**src/rtl/cpu_control_package.sv**
```systemverilog
// cpu_control_package: control encodings, stage bundle type and decode helpers for the core
package cpu_control_package;
  localparam int REG_W = 5;
  typedef enum logic [3:0] {
    ALU_ADD, ALU_SUB, ALU_AND, ALU_OR, ALU_XOR, ALU_SLL, ALU_SRL, ALU_SRA, ALU_SLT, ALU_SLTU, ALU_PASS_B
  } alu_function_t;
  typedef enum logic [2:0] {R_TYPE, I_TYPE, S_TYPE, B_TYPE, U_TYPE, J_TYPE} instruction_type_t;
  typedef enum logic [1:0] {FWD_REG = 2'b00, FWD_WB = 2'b01, FWD_MEM = 2'b10} forward_sel_t;
  typedef struct packed {
    alu_function_t     alu_control;
    logic              alu_select;
    instruction_type_t instruction_type;
    logic              dmem_write;
    logic              reg_write;
    logic              result_select;
    logic              branch;
    logic [REG_W-1:0]  rd;
    logic [REG_W-1:0]  rs1;
    logic [REG_W-1:0]  rs2;
    logic              rs1_used;
    logic              rs2_used;
    logic              valid;
  } ctrl_bundle_t;
  localparam ctrl_bundle_t BUBBLE = '0;
  // alt selects SUB for funct3=000 and arithmetic shift for funct3=101
  function automatic alu_function_t alu_op(input logic [2:0] funct3, input logic alt);
    case (funct3)
      3'b000:  return alt ? ALU_SUB : ALU_ADD;
      3'b001:  return ALU_SLL;
      3'b010:  return ALU_SLT;
      3'b011:  return ALU_SLTU;
      3'b100:  return ALU_XOR;
      3'b101:  return alt ? ALU_SRA : ALU_SRL;
      3'b110:  return ALU_OR;
      default: return ALU_AND;
    endcase
  endfunction
endpackage

```
**src/rtl/control.sv**
```systemverilog
// control: single-instruction decoder producing ALU, format and strobe controls
module control
  import cpu_control_package::*;
(
  input  logic [31:0]       instruction,
  output alu_function_t     alu_control,
  output logic              alu_select,
  output instruction_type_t instruction_type,
  output logic              dmem_write,
  output logic              reg_write,
  output logic              result_select,
  output logic              branch
);
  logic [2:0] funct3;
  logic       unused_bits;
  assign funct3 = instruction[14:12];
  assign unused_bits = ^{instruction[31], instruction[29:25]};
  // opcode decode; unknown opcodes decode to a no-op with every strobe low
  always_comb begin
    alu_control = ALU_ADD;
    alu_select = 1'b0;
    instruction_type = R_TYPE;
    dmem_write = 1'b0;
    reg_write = 1'b0;
    result_select = 1'b0;
    branch = 1'b0;
    case (instruction[6:0])
      7'b0110011: begin
        reg_write = 1'b1;
        alu_control = alu_op(funct3, instruction[30]);
      end
      7'b0010011: begin
        reg_write = 1'b1;
        alu_select = 1'b1;
        instruction_type = I_TYPE;
        alu_control = alu_op(funct3, funct3 == 3'b101 && instruction[30]);
      end
      7'b0000011: begin
        reg_write = 1'b1;
        alu_select = 1'b1;
        result_select = 1'b1;
        instruction_type = I_TYPE;
      end
      7'b0100011: begin
        dmem_write = 1'b1;
        alu_select = 1'b1;
        instruction_type = S_TYPE;
      end
      7'b1100011: begin
        branch = 1'b1;
        alu_control = ALU_SUB;
        instruction_type = B_TYPE;
      end
      7'b0110111: begin
        reg_write = 1'b1;
        alu_select = 1'b1;
        alu_control = ALU_PASS_B;
        instruction_type = U_TYPE;
      end
      default: ;
    endcase
  end
endmodule

```
**src/rtl/pipeline_control.sv**
```systemverilog
// pipeline_control: staged control bundles with load-use/RAW stalls, forwarding select and branch flush
module pipeline_control
  import cpu_control_package::*;
#(
  parameter int REG_ADDR_WIDTH = 5,
  parameter bit FORWARDING = 1'b1
) (
  input  logic                      clk,
  input  logic                      reset,
  input  logic [31:0]               id_instruction,
  input  logic                      id_valid,
  input  logic                      alu_equal,
  output logic                      stall,
  output logic                      flush,
  output logic                      pc_select,
  output forward_sel_t              forward_a,
  output forward_sel_t              forward_b,
  output alu_function_t             ex_alu_control,
  output logic                      ex_alu_select,
  output instruction_type_t         ex_instruction_type,
  output logic                      mem_dmem_write,
  output logic                      wb_reg_write,
  output logic                      wb_result_select,
  output logic [REG_ADDR_WIDTH-1:0] wb_rd
);
  ctrl_bundle_t      id_b, ex_b, mem_b, wb_b;
  alu_function_t     d_alu;
  instruction_type_t d_type;
  logic              d_sel, d_dmem, d_reg, d_res, d_br, load_use, raw, unused_bits;
  control u_control (
    .instruction(id_instruction), .alu_control(d_alu), .alu_select(d_sel), .instruction_type(d_type),
    .dmem_write(d_dmem), .reg_write(d_reg), .result_select(d_res), .branch(d_br)
  );
  function automatic logic hit(input ctrl_bundle_t p, input logic [REG_W-1:0] r, input logic used);
    return used && p.valid && p.reg_write && p.rd != '0 && p.rd == r;
  endfunction
  function automatic logic any_hit(input ctrl_bundle_t p, input ctrl_bundle_t c);
    return hit(p, c.rs1, c.rs1_used) || hit(p, c.rs2, c.rs2_used);
  endfunction
  assign id_b = id_valid ? ctrl_bundle_t'{
    alu_control: d_alu, alu_select: d_sel, instruction_type: d_type, dmem_write: d_dmem,
    reg_write: d_reg, result_select: d_res, branch: d_br,
    rd: id_instruction[11:7], rs1: id_instruction[19:15], rs2: id_instruction[24:20],
    rs1_used: d_type != U_TYPE && d_type != J_TYPE, rs2_used: d_type inside {R_TYPE, S_TYPE, B_TYPE},
    valid: 1'b1} : BUBBLE;
  // hazards and forwarding from current stage contents; the older branch beats any stall
  always_comb begin
    load_use = ex_b.result_select && any_hit(ex_b, id_b);
    raw = !FORWARDING && (any_hit(ex_b, id_b) || any_hit(mem_b, id_b) || any_hit(wb_b, id_b));
    flush = ex_b.valid && ex_b.branch && alu_equal;
    stall = !flush && (load_use || raw);
    forward_a = !FORWARDING ? FWD_REG : hit(mem_b, ex_b.rs1, ex_b.rs1_used) ? FWD_MEM :
                hit(wb_b, ex_b.rs1, ex_b.rs1_used) ? FWD_WB : FWD_REG;
    forward_b = !FORWARDING ? FWD_REG : hit(mem_b, ex_b.rs2, ex_b.rs2_used) ? FWD_MEM :
                hit(wb_b, ex_b.rs2, ex_b.rs2_used) ? FWD_WB : FWD_REG;
  end
  // EX takes a bubble on stall or flush; MEM and WB always advance
  always_ff @(posedge clk) begin
    if (reset) begin
      ex_b <= BUBBLE;
      mem_b <= BUBBLE;
      wb_b <= BUBBLE;
    end else begin
      ex_b <= (stall || flush) ? BUBBLE : id_b;
      mem_b <= ex_b;
      wb_b <= mem_b;
    end
  end
  assign pc_select = flush;
  assign ex_alu_control = ex_b.alu_control;
  assign ex_alu_select = ex_b.alu_select;
  assign ex_instruction_type = ex_b.instruction_type;
  assign mem_dmem_write = mem_b.valid && mem_b.dmem_write;
  assign wb_reg_write = wb_b.valid && wb_b.reg_write;
  assign wb_result_select = wb_b.result_select;
  assign wb_rd = REG_ADDR_WIDTH'(wb_b.rd);
  assign unused_bits = ^wb_b;
endmodule
```
**config.mk**
```make
export PLATFORM = asap7
export DESIGN_NAME = pipeline_control
export DESIGN_NICKNAME = d
export VERILOG_FILES = /design/src/rtl/cpu_control_package.sv /design/src/rtl/control.sv /design/src/rtl/pipeline_control.sv
export SDC_FILE = /design/constraint.sdc
export NUM_CORES = 1
export LEC_CHECK = 0
export ABC_AREA = 1
export BUFFER_PORTS_ARGS = -buffer_cell BUFx2_ASAP7_75t_R
export CAP_MARGIN = 15
export CORE_UTILIZATION = 40
export CORNER = WC
export CTS_BUF_LIST = BUFx8_ASAP7_75t_R
export CTS_CLUSTER_SIZE = 30
export DETAILED_ROUTE_END_ITERATION = 12
export GPL_TIMING_DRIVEN = 1
export REMOVE_ABC_BUFFERS = 1
export SETUP_SLACK_MARGIN = 50.0
export SKIP_CTS_REPAIR_TIMING = 1
export SYNTH_ARGS = -nofsm -noshare
export SYNTH_HDL_FRONTEND = slang
export SYNTH_HIERARCHICAL = 1
export SYNTH_MINIMUM_KEEP_SIZE = 0
export SYNTH_SLANG_ARGS = --single-unit
```
**constraint.sdc**
```tcl
# times in ps, capacitances in fF
create_clock -name clk -period 1140 [get_ports clk]
set_input_delay 285 -clock clk [delete_from_list [all_inputs] [get_ports clk]]
set_output_delay 285 -clock clk [all_outputs]
set_load 0.5 [all_outputs]
```
==> summary.md, run 1 <==
| Metric | Value |
|---|---|
| Switching Share | 0.250 |
| Slew headroom | 0.499 |
| Ys Warns | 33 |
| Clock Path Buffers | 2 |
| Worst-path fanout max | 4 |
| CTS Sinks | 47 |
| RSZ-0062 raised after global routing | false |
| DRT Pass-1 Iters | 2 |
| Gp weighted congestion | 0.492 |
| Max-Cap Viols | 0 |
| Synth area leaders | DFFHQNx1 (37%), NOR2x1 (10%), NOR2x2 (7.8%), XNOR2x2 (6.9%), INVx1 (6.8%) |
| Worst VDD drop | 713 uV |
| Max Slew Vio Count | 0 |
| Slew @ Worst Pin | 160 ps |
| Crit path kind | input pin to output port |
| Tot Pwr | 76.3 uW |
| Mean routed wirelength per cell | 1.28 um |
| N_diodes | 0 |
| # IOs | 59 |
| Rows | 35 |
| Comb power frac | 0.144 |
| Die Area | 136 um^2 |
| Initial DRC count | 25 |
| Total track usage | 0.0504 |
| Sequential power share | 0.530 |
| Adder-cell area share of the yosys netlist | 0 |
| CTS clock-pin slew for the worst setup and hold paths | 25 ps |
| Setup TNS | 0 ps |
| Syn Inst Count | 291 |
| Final setup vio count | 0 |
| Die Wd | 11.6 um |
| Crit. End Element | output port |
| Worst hold path class | flop to flop |
| Pwr/cell area | 1800 mW/mm^2 |
| Part of the Yosys area used for sequential elements | 0.368 |
| Tcrit/Tclk final | 0.847 |
| Starting Density | 0.409 |
| Via-to-Cell Ratio | 4.96 |
| Drt total wl | 514 um |
| Via count | 2000 |
| Post-synthesis simple-gate area fraction | 0.355 |
| Largest family of logic cells by synthesized area | simple AND/OR/NAND/NOR gates |
| DRC viols | 0 |
| Vias in the first global route | 2078 |
| Fin area | 42.3 um^2 |
| Post-synthesis compound-gate area fraction | 0.0494 |
| Startpoint Class | input pin |
| Clock power share | 0.326 |
| Status | complete, no violations |
| Grt total ovfl | 0 |
| Number of library cell types mapped by synthesis | 24 |
| Mapped Area | 37.2 um^2 |
| Leading area contributor after synthesis | DFFHQNx1 |
| NumNets Final | 368 |
| Leakage | 501 nW |
| Die height | 11.6 um |
| Share of layout cells above drive strength 1 | 0.363 |
| Fin. Hold Viols | 0 |
| CTS tree | built |
| Area delta synth->final | 13.7% |
| Port bufs | 52 |
| CP Data Arrival Time | 680 ps |
| First-pass GRT wire length | 876 um |
| Share of the synthesized area in the top cell type | 0.368 |
| Psw | 19.1 uW |
| Internal | 56.7 uW |
| Xor/xnor share of the synthesized area | 0.103 |
| Min cycle time layout | 965 ps |
| Total CTS buffers | 5 |
| Largest net degree at the start of global routing | 19 |
| Clock Skew | 3.00 ps |
| Layout fillers | 509 |
| Antenna viol nets, final | 0 |
| Worst EP required | 855 ps |
| Max Fclk | 1040 MHz |
| Skew-Pair Late Insertion Delay | 68 ps |
| Post-DP HPWL | 440 um |
| Synthesized area per cell | 0.128 um^2 |
| Seq cells post-synth | 47 |
| Core Box Area | 90.8 um^2 |
| Number of H-tree levels | 2 |
| Root buffer cell | BUFx8 |
| Cell Area, Placed | 41.2 um^2 |
==> routing by layer <==
layer	up-vias	track usage	wire (um)
M7	-	0	0
M3	69	0.0955	238
M5	0	0.0214	29
M6	0	0	0
M1	929	-	-
M2	973	0.111	207
M4	29	0.0198	38
==> kinds of logic after synthesis <==
kind of cell / count (synthesis)
flip-flops: 47
AND/OR/NAND/NOR: 125
AO/OA/AOI/OAI: 16
XOR/XNOR: 24
buffers and inverters: 79
==> flip-flops by register name (all words and copies together) (netlist names) <==
name	cells
ex_instruction_type	3
wb_result_select	1
wb_rd	5
ex_alu_select	1
mem_b	9
ex_b	22
ex_alu_control	4
wb_b	2
==> critical path: stages <==
cell     delay (ps)
BUFx2            24
NAND2x1          33
NOR3x1           35
NAND2x1          50
INVx1            23
INVx1            35
AND2x2           42
OAI21x1          20
NOR2x1           20
NAND2x1          16
OAI21x1          25
AND2x2           40
BUFx2            29
==> layout make-up <==
cell class	count	area, um^2	share of cell area
Clock buffer	5	0.875	0.0207
Multi-Input combinational cell	165	18.9	0.447
Tap cell	70	2.04	0.0483
Inverter	60	2.65	0.0628
Clock inverter	3	0.190	0.00448
Timing Repair Buffer	53	3.94	0.0931
Sequential cell	47	13.7	0.324
==> stage by stage <==
stage	hold WS, ps	worst slack [ps]	util	std cells
finish	72.1	175	0.465	403
global route	75.5	152	0.465	403
CTS	72.2	171	0.465	403
detailed placement	72.1	171	0.454	395
global placement	72.1	176	0.454	395
floorplan	70.2	256	-	272
==> cells in the mapped netlist (all sizes together) <==
cell type and n:
AO21 3, OAI21 7, OR5 2, AND2 8
AND3 6, INV 60, NOR3 4, NAND2 29
NAND3 3, AND4 7, NOR2 63, OR3 3
XNOR2 16, AOI21 4, AOI22 2, DFFHQN 47
BUF 19, XOR2 8
==> worst paths after layout <==
check	startpoint	endpoint	slack, ps	depth (start not counted)
setup reg to reg	ex_b[0]	ex_b[17]	644	8
setup / recovery	id_instruction[0]	stall	175	13
hold / removal	mem_b[19]	wb_result_select	72	1
hold reg to reg	mem_b[19]	wb_result_select	72	1
==> power groups by stage <==
stage / sequential, mW / combinational (mW) / clock, mW
after floorplan: 0.0416 / 0.00796 / 0
after global placement: 0.0418 / 0.0110 / 0
after detailed placement: 0.0418 / 0.0111 / 0
after CTS: 0.0405 / 0.0111 / 0.0251
after global routing: 0.0405 / 0.0115 / 0.0265
final: 0.0404 / 0.0110 / 0.0249
==> placed cells by master (no fill, tap or decap), drive strengths merged <==
master  count
AND4        7
AND3        6
NAND3       3
XNOR2      16
AND2        8
INV        63
NAND2      29
DFFHQN     47
OR3         3
NOR2       63
AOI21       4
AO21        3
NOR3        4
OAI21       7
BUF        58
AOI22       2
OR5         2
XOR2        8
Note: power is estimated with default switching activity, not from simulation.
==> run 2, diff against run 1 <==
Settings changed: ABC_AREA 1 to 0.
Clock period 1140 ps to 977 ps, I/O delays scaled along.
==> summary.md, run 2 <==
| Metric | Value |
|---|---|
| Grt total ovfl | 0 |
| M3 routed WL | 293 um |
| CTS Sinks | 47 |
| Worst-path fanout max | 3 |
| Mean routed wirelength per cell | 1.64 um |
| Ys flop type | DFFHQNx1 |
| Leakage | 519 nW |
| Slew headroom | 0.505 |
| Total track usage | 0.0591 |
| Count leader, synth | DFFHQNx1 |
| Top post-synthesis cells by count | DFFHQNx1 (47), INVx1 (38), OA21x2 (35), AND4x1 (29), BUFx2 (27) |
| Worst R2R Path Depth | 6 |
| Worst path slowest cell | OR5x1 |
| Share of the synthesized area in the top cell type | 0.367 |
| Wire length on M4 | 44 um |
| DRT Pass-1 Iters | 3 |
| Synthesized area per cell | 0.128 um^2 |
| Setup TNS | 0 ps |
| Drt total wl | 641 um |
| Die Area | 136 um^2 |
| M2 wire length | 271 um |
| Routing usage on M2 | 0.128 |
| Largest net degree at the start of global routing | 31 |
| Area delta synth->final | 11.4% |
| Part of the Yosys area used for sequential elements | 0.367 |
| Via-to-Cell Ratio | 6.03 |
| Fin. Hold Viols | 0 |
| Total CTS buffers | 5 |
| R2r startpoint | ex_b[17] |
| Antenna viol nets, final | 0 |
| Min cycle time layout | 850 ps |
| Syn Inst Count | 291 |
| Comb power frac | 0.132 |
| Sequential power share | 0.545 |
| Final setup vio count | 0 |
| Worst VDD drop | 777 uV |
| Crit. End Element | output port |
| Skew-Pair Late Insertion Delay | 68 ps |
| Die height | 11.7 um |
| Starting Density | 0.411 |
| Critical Path Source | id_instruction[0] |
| Internal | 66.3 uW |
| Switching Share | 0.229 |
| CTS tree | built |
| CP Cell Sequence | BUFx2 > NAND2x1 > OR3x1 > OR3x1 > NAND2x1 > AND2x2 > OR5x1 > OA31x2 > NOR2x1 > BUFx2 |
| Max Fclk | 1180 MHz |
| Clock Path Buffers | 2 |
| Via count | 2365 |
| Core Box Area | 90.8 um^2 |
| Psw | 19.8 uW |
| N_diodes | 0 |
| Seq cells post-synth | 47 |
| Synth area leaders | DFFHQNx1 (37%), OA21x2 (9.6%), AND4x1 (7.9%), XNOR2x2 (7.3%), NOR2x1 (5.6%) |
| Top Usage Layer GRT | M2 |
| Crit path kind | input pin to output port |
| Die Wd | 11.7 um |
| Rows | 35 |
| M4 usage | 0.0228 |
| Gp weighted congestion | 0.494 |
| Layout fillers | 474 |
| Number of H-tree levels | 2 |
| M3 Resource Use GR | 0.115 |
| Max reg flops | 22 |
| Pwr/cell area | 2080 mW/mm^2 |
| FF-to-FF setup slack | 467 ps |
| NumNets Final | 357 |
| Cell Area, Placed | 40.6 um^2 |
| Hold path depth | 1 |
| First-pass GRT wire length | 1040 um |
| Mapped Area | 37.4 um^2 |
| Fin area | 41.6 um^2 |
| Worst hold path class | flop to flop |
| R2r endpoint | ex_b[2] |
| Worst min-delay path startpoint | ex_b[21] |
| Most common cell after layout, fill and taps aside | BUFx2 |
| DRC viols | 0 |
| Initial DRC count | 40 |
| Post-DP HPWL | 492 um |
| Max Slew Vio Count | 0 |
| RSZ-0062 raised after global routing | false |
| Leading area contributor after synthesis | DFFHQNx1 |
| Max-Cap Viols | 0 |
| Clock Skew | 3.76 ps |
| Most frequent cells in the layout | BUFx2 (57), DFFHQNx1 (47), INVx1 (40) |
| # IOs | 59 |
| Root buffer cell | BUFx8 |
| Number of library cell types mapped by synthesis | 31 |
| Status | complete, no violations |
| Startpoint Class | input pin |
| CTS clock-pin slew for the worst setup and hold paths | 24 ps |
| CP Data Arrival Time | 605 ps |
| Worst EP required | 733 ps |
| Clock power share | 0.322 |
| Share of layout cells above drive strength 1 | 0.438 |
| Port bufs | 52 |
| Largest Register | ex_b |
| Ys Warns | 33 |
| Async set or reset register ratio after synthesis | 0 |
| Vias in the first global route | 2341 |
| CP max stage delay | 76 ps |
| Crit path to | stall |
| Tcrit/Tclk final | 0.870 |
| Slew @ Worst Pin | 159 ps |
==> run 2: changes by cell type in the layout (fill, tap and decap cells not counted), moves of 16 or more <==
cell,delta
OA21x2,+35
AND4x1,+23
INVx1,-19
NOR2x1,-19
NOR2x2,-19
NAND2x1,-16
==> run 2: through the flow <==
| step | setup slack, ps | power (mW) | utilization | hold WS (ps) | instances |
|---|---|---|---|---|---|
| finish | 127 | 0.0867 | 0.458 | 71.9 | 392 |
| global route | 110 | 0.0889 | 0.458 | 75.3 | 392 |
| CTS | 124 | 0.0870 | 0.458 | 72.0 | 392 |
| detailed placement | 126 | 0.0603 | 0.447 | 72.2 | 384 |
| global placement | 125 | 0.0602 | 0.447 | 72.3 | 384 |
| floorplan | 111 | 0.0560 | - | 70.2 | 257 |
==> run 2: per-layer routing <==
layer | part of all wire | vias up
M1 | - | 1034
M2 | 0.42 | 1206
M6 | 0 | 0
M7 | 0 | -
M4 | 0.069 | 31
M3 | 0.46 | 94
M5 | 0.048 | 0
==> run 2: logic make-up (layout without fill, tap and decap cells) <==
| group | count (synthesis) | in the layout | share of synthesized area |
|---|---|---|---|
| buffers and inverters | 73 | 104 | 0.126 |
| and+or+nand+nor | 97 | 97 | 0.262 |
| DFF | 47 | 47 | 0.367 |
| xor gates and xnor gates | 23 | 23 | 0.0991 |
| AOI/OAI and AO/OA | 51 | 51 | 0.147 |
==> run 2: worst min path at each step <==
| stage | slack (ps) | end |
|---|---|---|
| after floorplan | 70 | mem_b[21] |
| after global placement | 72 | wb_result_select |
| after detailed placement | 72 | mem_b[21] |
| after CTS | 72 | mem_b[21] |
| after global routing | 75 | mem_b[21] |
| final | 72 | mem_b[21] |
==> run 2: power groups by stage <==
stage	combinational [mW]	clock (mW)	sequential, mW
floorplan	0.00745	0	0.0486
finish	0.0115	0.0279	0.0473
CTS	0.0115	0.0282	0.0473
detailed placement	0.0115	0	0.0488
global route	0.0120	0.0295	0.0473
global placement	0.0114	0	0.0488
==> run 2: layout make-up <==
| cell class | count | area [um^2] | share of cell area |
|---|---|---|---|
| Multi-Input combinational cell | 171 | 19.0 | 0.456 |
| Sequential cell | 47 | 13.7 | 0.329 |
| Timing Repair Buffer | 57 | 4.16 | 0.0999 |
| Tap cell | 70 | 2.04 | 0.0491 |
| Inverter | 39 | 1.74 | 0.0417 |
| Clock buffer | 5 | 0.875 | 0.0210 |
| Clock inverter | 3 | 0.146 | 0.00350 |
==> run 2: critical path: cells and delay by family <==
kind,cells,cell delay [ps]
and+or+nand+nor,7,258
AOI/OAI and AO/OA,1,43
buffers and inverters,2,59
==> run 3, diff against run 2 <==
Settings changed: BUFFER_PORTS_ARGS -buffer_cell BUFx2_ASAP7_75t_R to -buffer_cell BUFx4_ASAP7_75t_R.
==> summary.md, run 3 (synthesis gave the netlist of run 2 again) <==
| Metric | Value |
|---|---|
| Final setup vio count | 0 |
| Most frequent cells in the layout | BUFx4 (52), DFFHQNx1 (47), INVx1 (39) |
| Max Fclk | 1150 MHz |
| M4 usage | 0.0228 |
| # IOs | 59 |
| Clock Path Buffers | 2 |
| Tcrit/Tclk final | 0.888 |
| Leakage | 584 nW |
| Worst-path fanout max | 3 |
| Pre-CTS WS | 111 ps |
| Tot Pwr | 88.7 uW |
| Starting Density | 0.411 |
| Via-to-Cell Ratio | 5.97 |
| Initial DRC count | 51 |
| CP Data Arrival Time | 623 ps |
| Share of layout cells above drive strength 1 | 0.441 |
| Via count | 2339 |
| Max Slew Vio Count | 0 |
| Setup WS post-layout | 109 ps |
| CTS clock-pin slew for the worst setup and hold paths | 25 ps |
| Min cycle time layout | 868 ps |
| Worst VDD drop | 781 uV |
| Rows | 35 |
| Total CTS buffers | 5 |
| Max reg flops | 22 |
| Slew @ Worst Pin | 161 ps |
| Fin area | 43.2 um^2 |
| DRC viols | 0 |
| N_diodes | 0 |
| Status | complete, no violations |
| First-pass GRT wire length | 1060 um |
| Max-Cap Viols | 0 |
| Top Usage Layer GRT | M2 |
| CTS tree | built |
| M3 Resource Use GR | 0.119 |
| Area delta synth->final | 15.6% |
| Hold Slack | 72.1 ps |
| Startpoint Class | input pin |
| Most common cell after layout, fill and taps aside | BUFx4 |
| Cell Area, Placed | 42.1 um^2 |
| M3 routed WL | 303 um |
| RSZ-0062 raised after global routing | false |
| Largest net degree at the start of global routing | 31 |
| Post-DP HPWL | 500 um |
| Fin. Hold Viols | 0 |
| Non-Filler Instances | 392 |
| Largest Register | ex_b |
| Setup TNS | 0 ps |
| Mean routed wirelength per cell | 1.64 um |
| Final Core Density | 0.475 |
| Area of the multi-input gates | 19.0 um^2 |
| Clock Skew | 3.57 ps |
| Grt total ovfl | 0 |
| NumNets Final | 357 |
| Crit path kind | input pin to output port |
| Gp weighted congestion | 0.493 |
| Routing usage on M2 | 0.132 |
| FF/Latch Area | 13.7 um^2 |
| Die height | 11.7 um |
| Total track usage | 0.0603 |
| Vias in the first global route | 2408 |
| Die Wd | 11.7 um |
| Root buffer cell | BUFx8 |
| M2 wire length | 266 um |
| Number of H-tree levels | 2 |
| Worst hold path class | flop to flop |
| DP Cell Count | 384 |
| CTS Sinks | 47 |
| Worst EP required | 733 ps |
| Slew headroom | 0.497 |
| DRT Pass-1 Iters | 2 |
| Core Box Area | 90.8 um^2 |
| Skew-Pair Late Insertion Delay | 69 ps |
| Crit. End Element | output port |
| Drt total wl | 644 um |
| Die Area | 136 um^2 |
| Pwr/cell area | 2050 mW/mm^2 |
| Layout fillers | 478 |
| Antenna viol nets, final | 0 |
| Port bufs | 52 |
| Wire length on M4 | 46 um |
==> run 3: layout make-up <==
class                      count  share of cell area
clock inverter                 3             0.00439
clock buffer                   5              0.0203
timing repair buffer          57               0.131
multi-input combinational    171               0.439
sequential                    47               0.317
inverter                      39              0.0402
tap                           70              0.0473
==> run 3: power by group <==
part	total (mW)	leakage [nW]	switching (mW)	internal (mW)
combinational	0.0125	442	0.00483	0.00723
sequential	0.0472	123	0.00126	0.0459
clock	0.0290	19.0	0.0145	0.0145
total	0.0887	584	0.0206	0.0676
==> run 3: worst paths after layout <==
check | from | end | slack, ps | cells after the start
setup / recovery | id_instruction[0] | stall | 109 | 10
setup reg to reg | ex_b[17] | ex_b[2] | 468 | 6
hold / removal | ex_b[21] | mem_b[21] | 72 | 1
hold reg to reg | ex_b[21] | mem_b[21] | 72 | 1
==> run 3: routing by layer <==
layer | vias to the layer above | part of all wire
M4 | 26 | 0.071
M7 | - | 0
M5 | 0 | 0.043
M3 | 89 | 0.47
M6 | 0 | 0
M2 | 1190 | 0.41
M1 | 1034 | -
==> run 3: worst max-delay path, stage by stage <==
cell     delay [ps]
BUFx4            38
NAND2x1          24
OR3x1            33
OR3x1            44
NAND2x1          30
AND2x2           36
OR5x1            76
OA31x2           43
NOR2x1           18
BUFx4            36
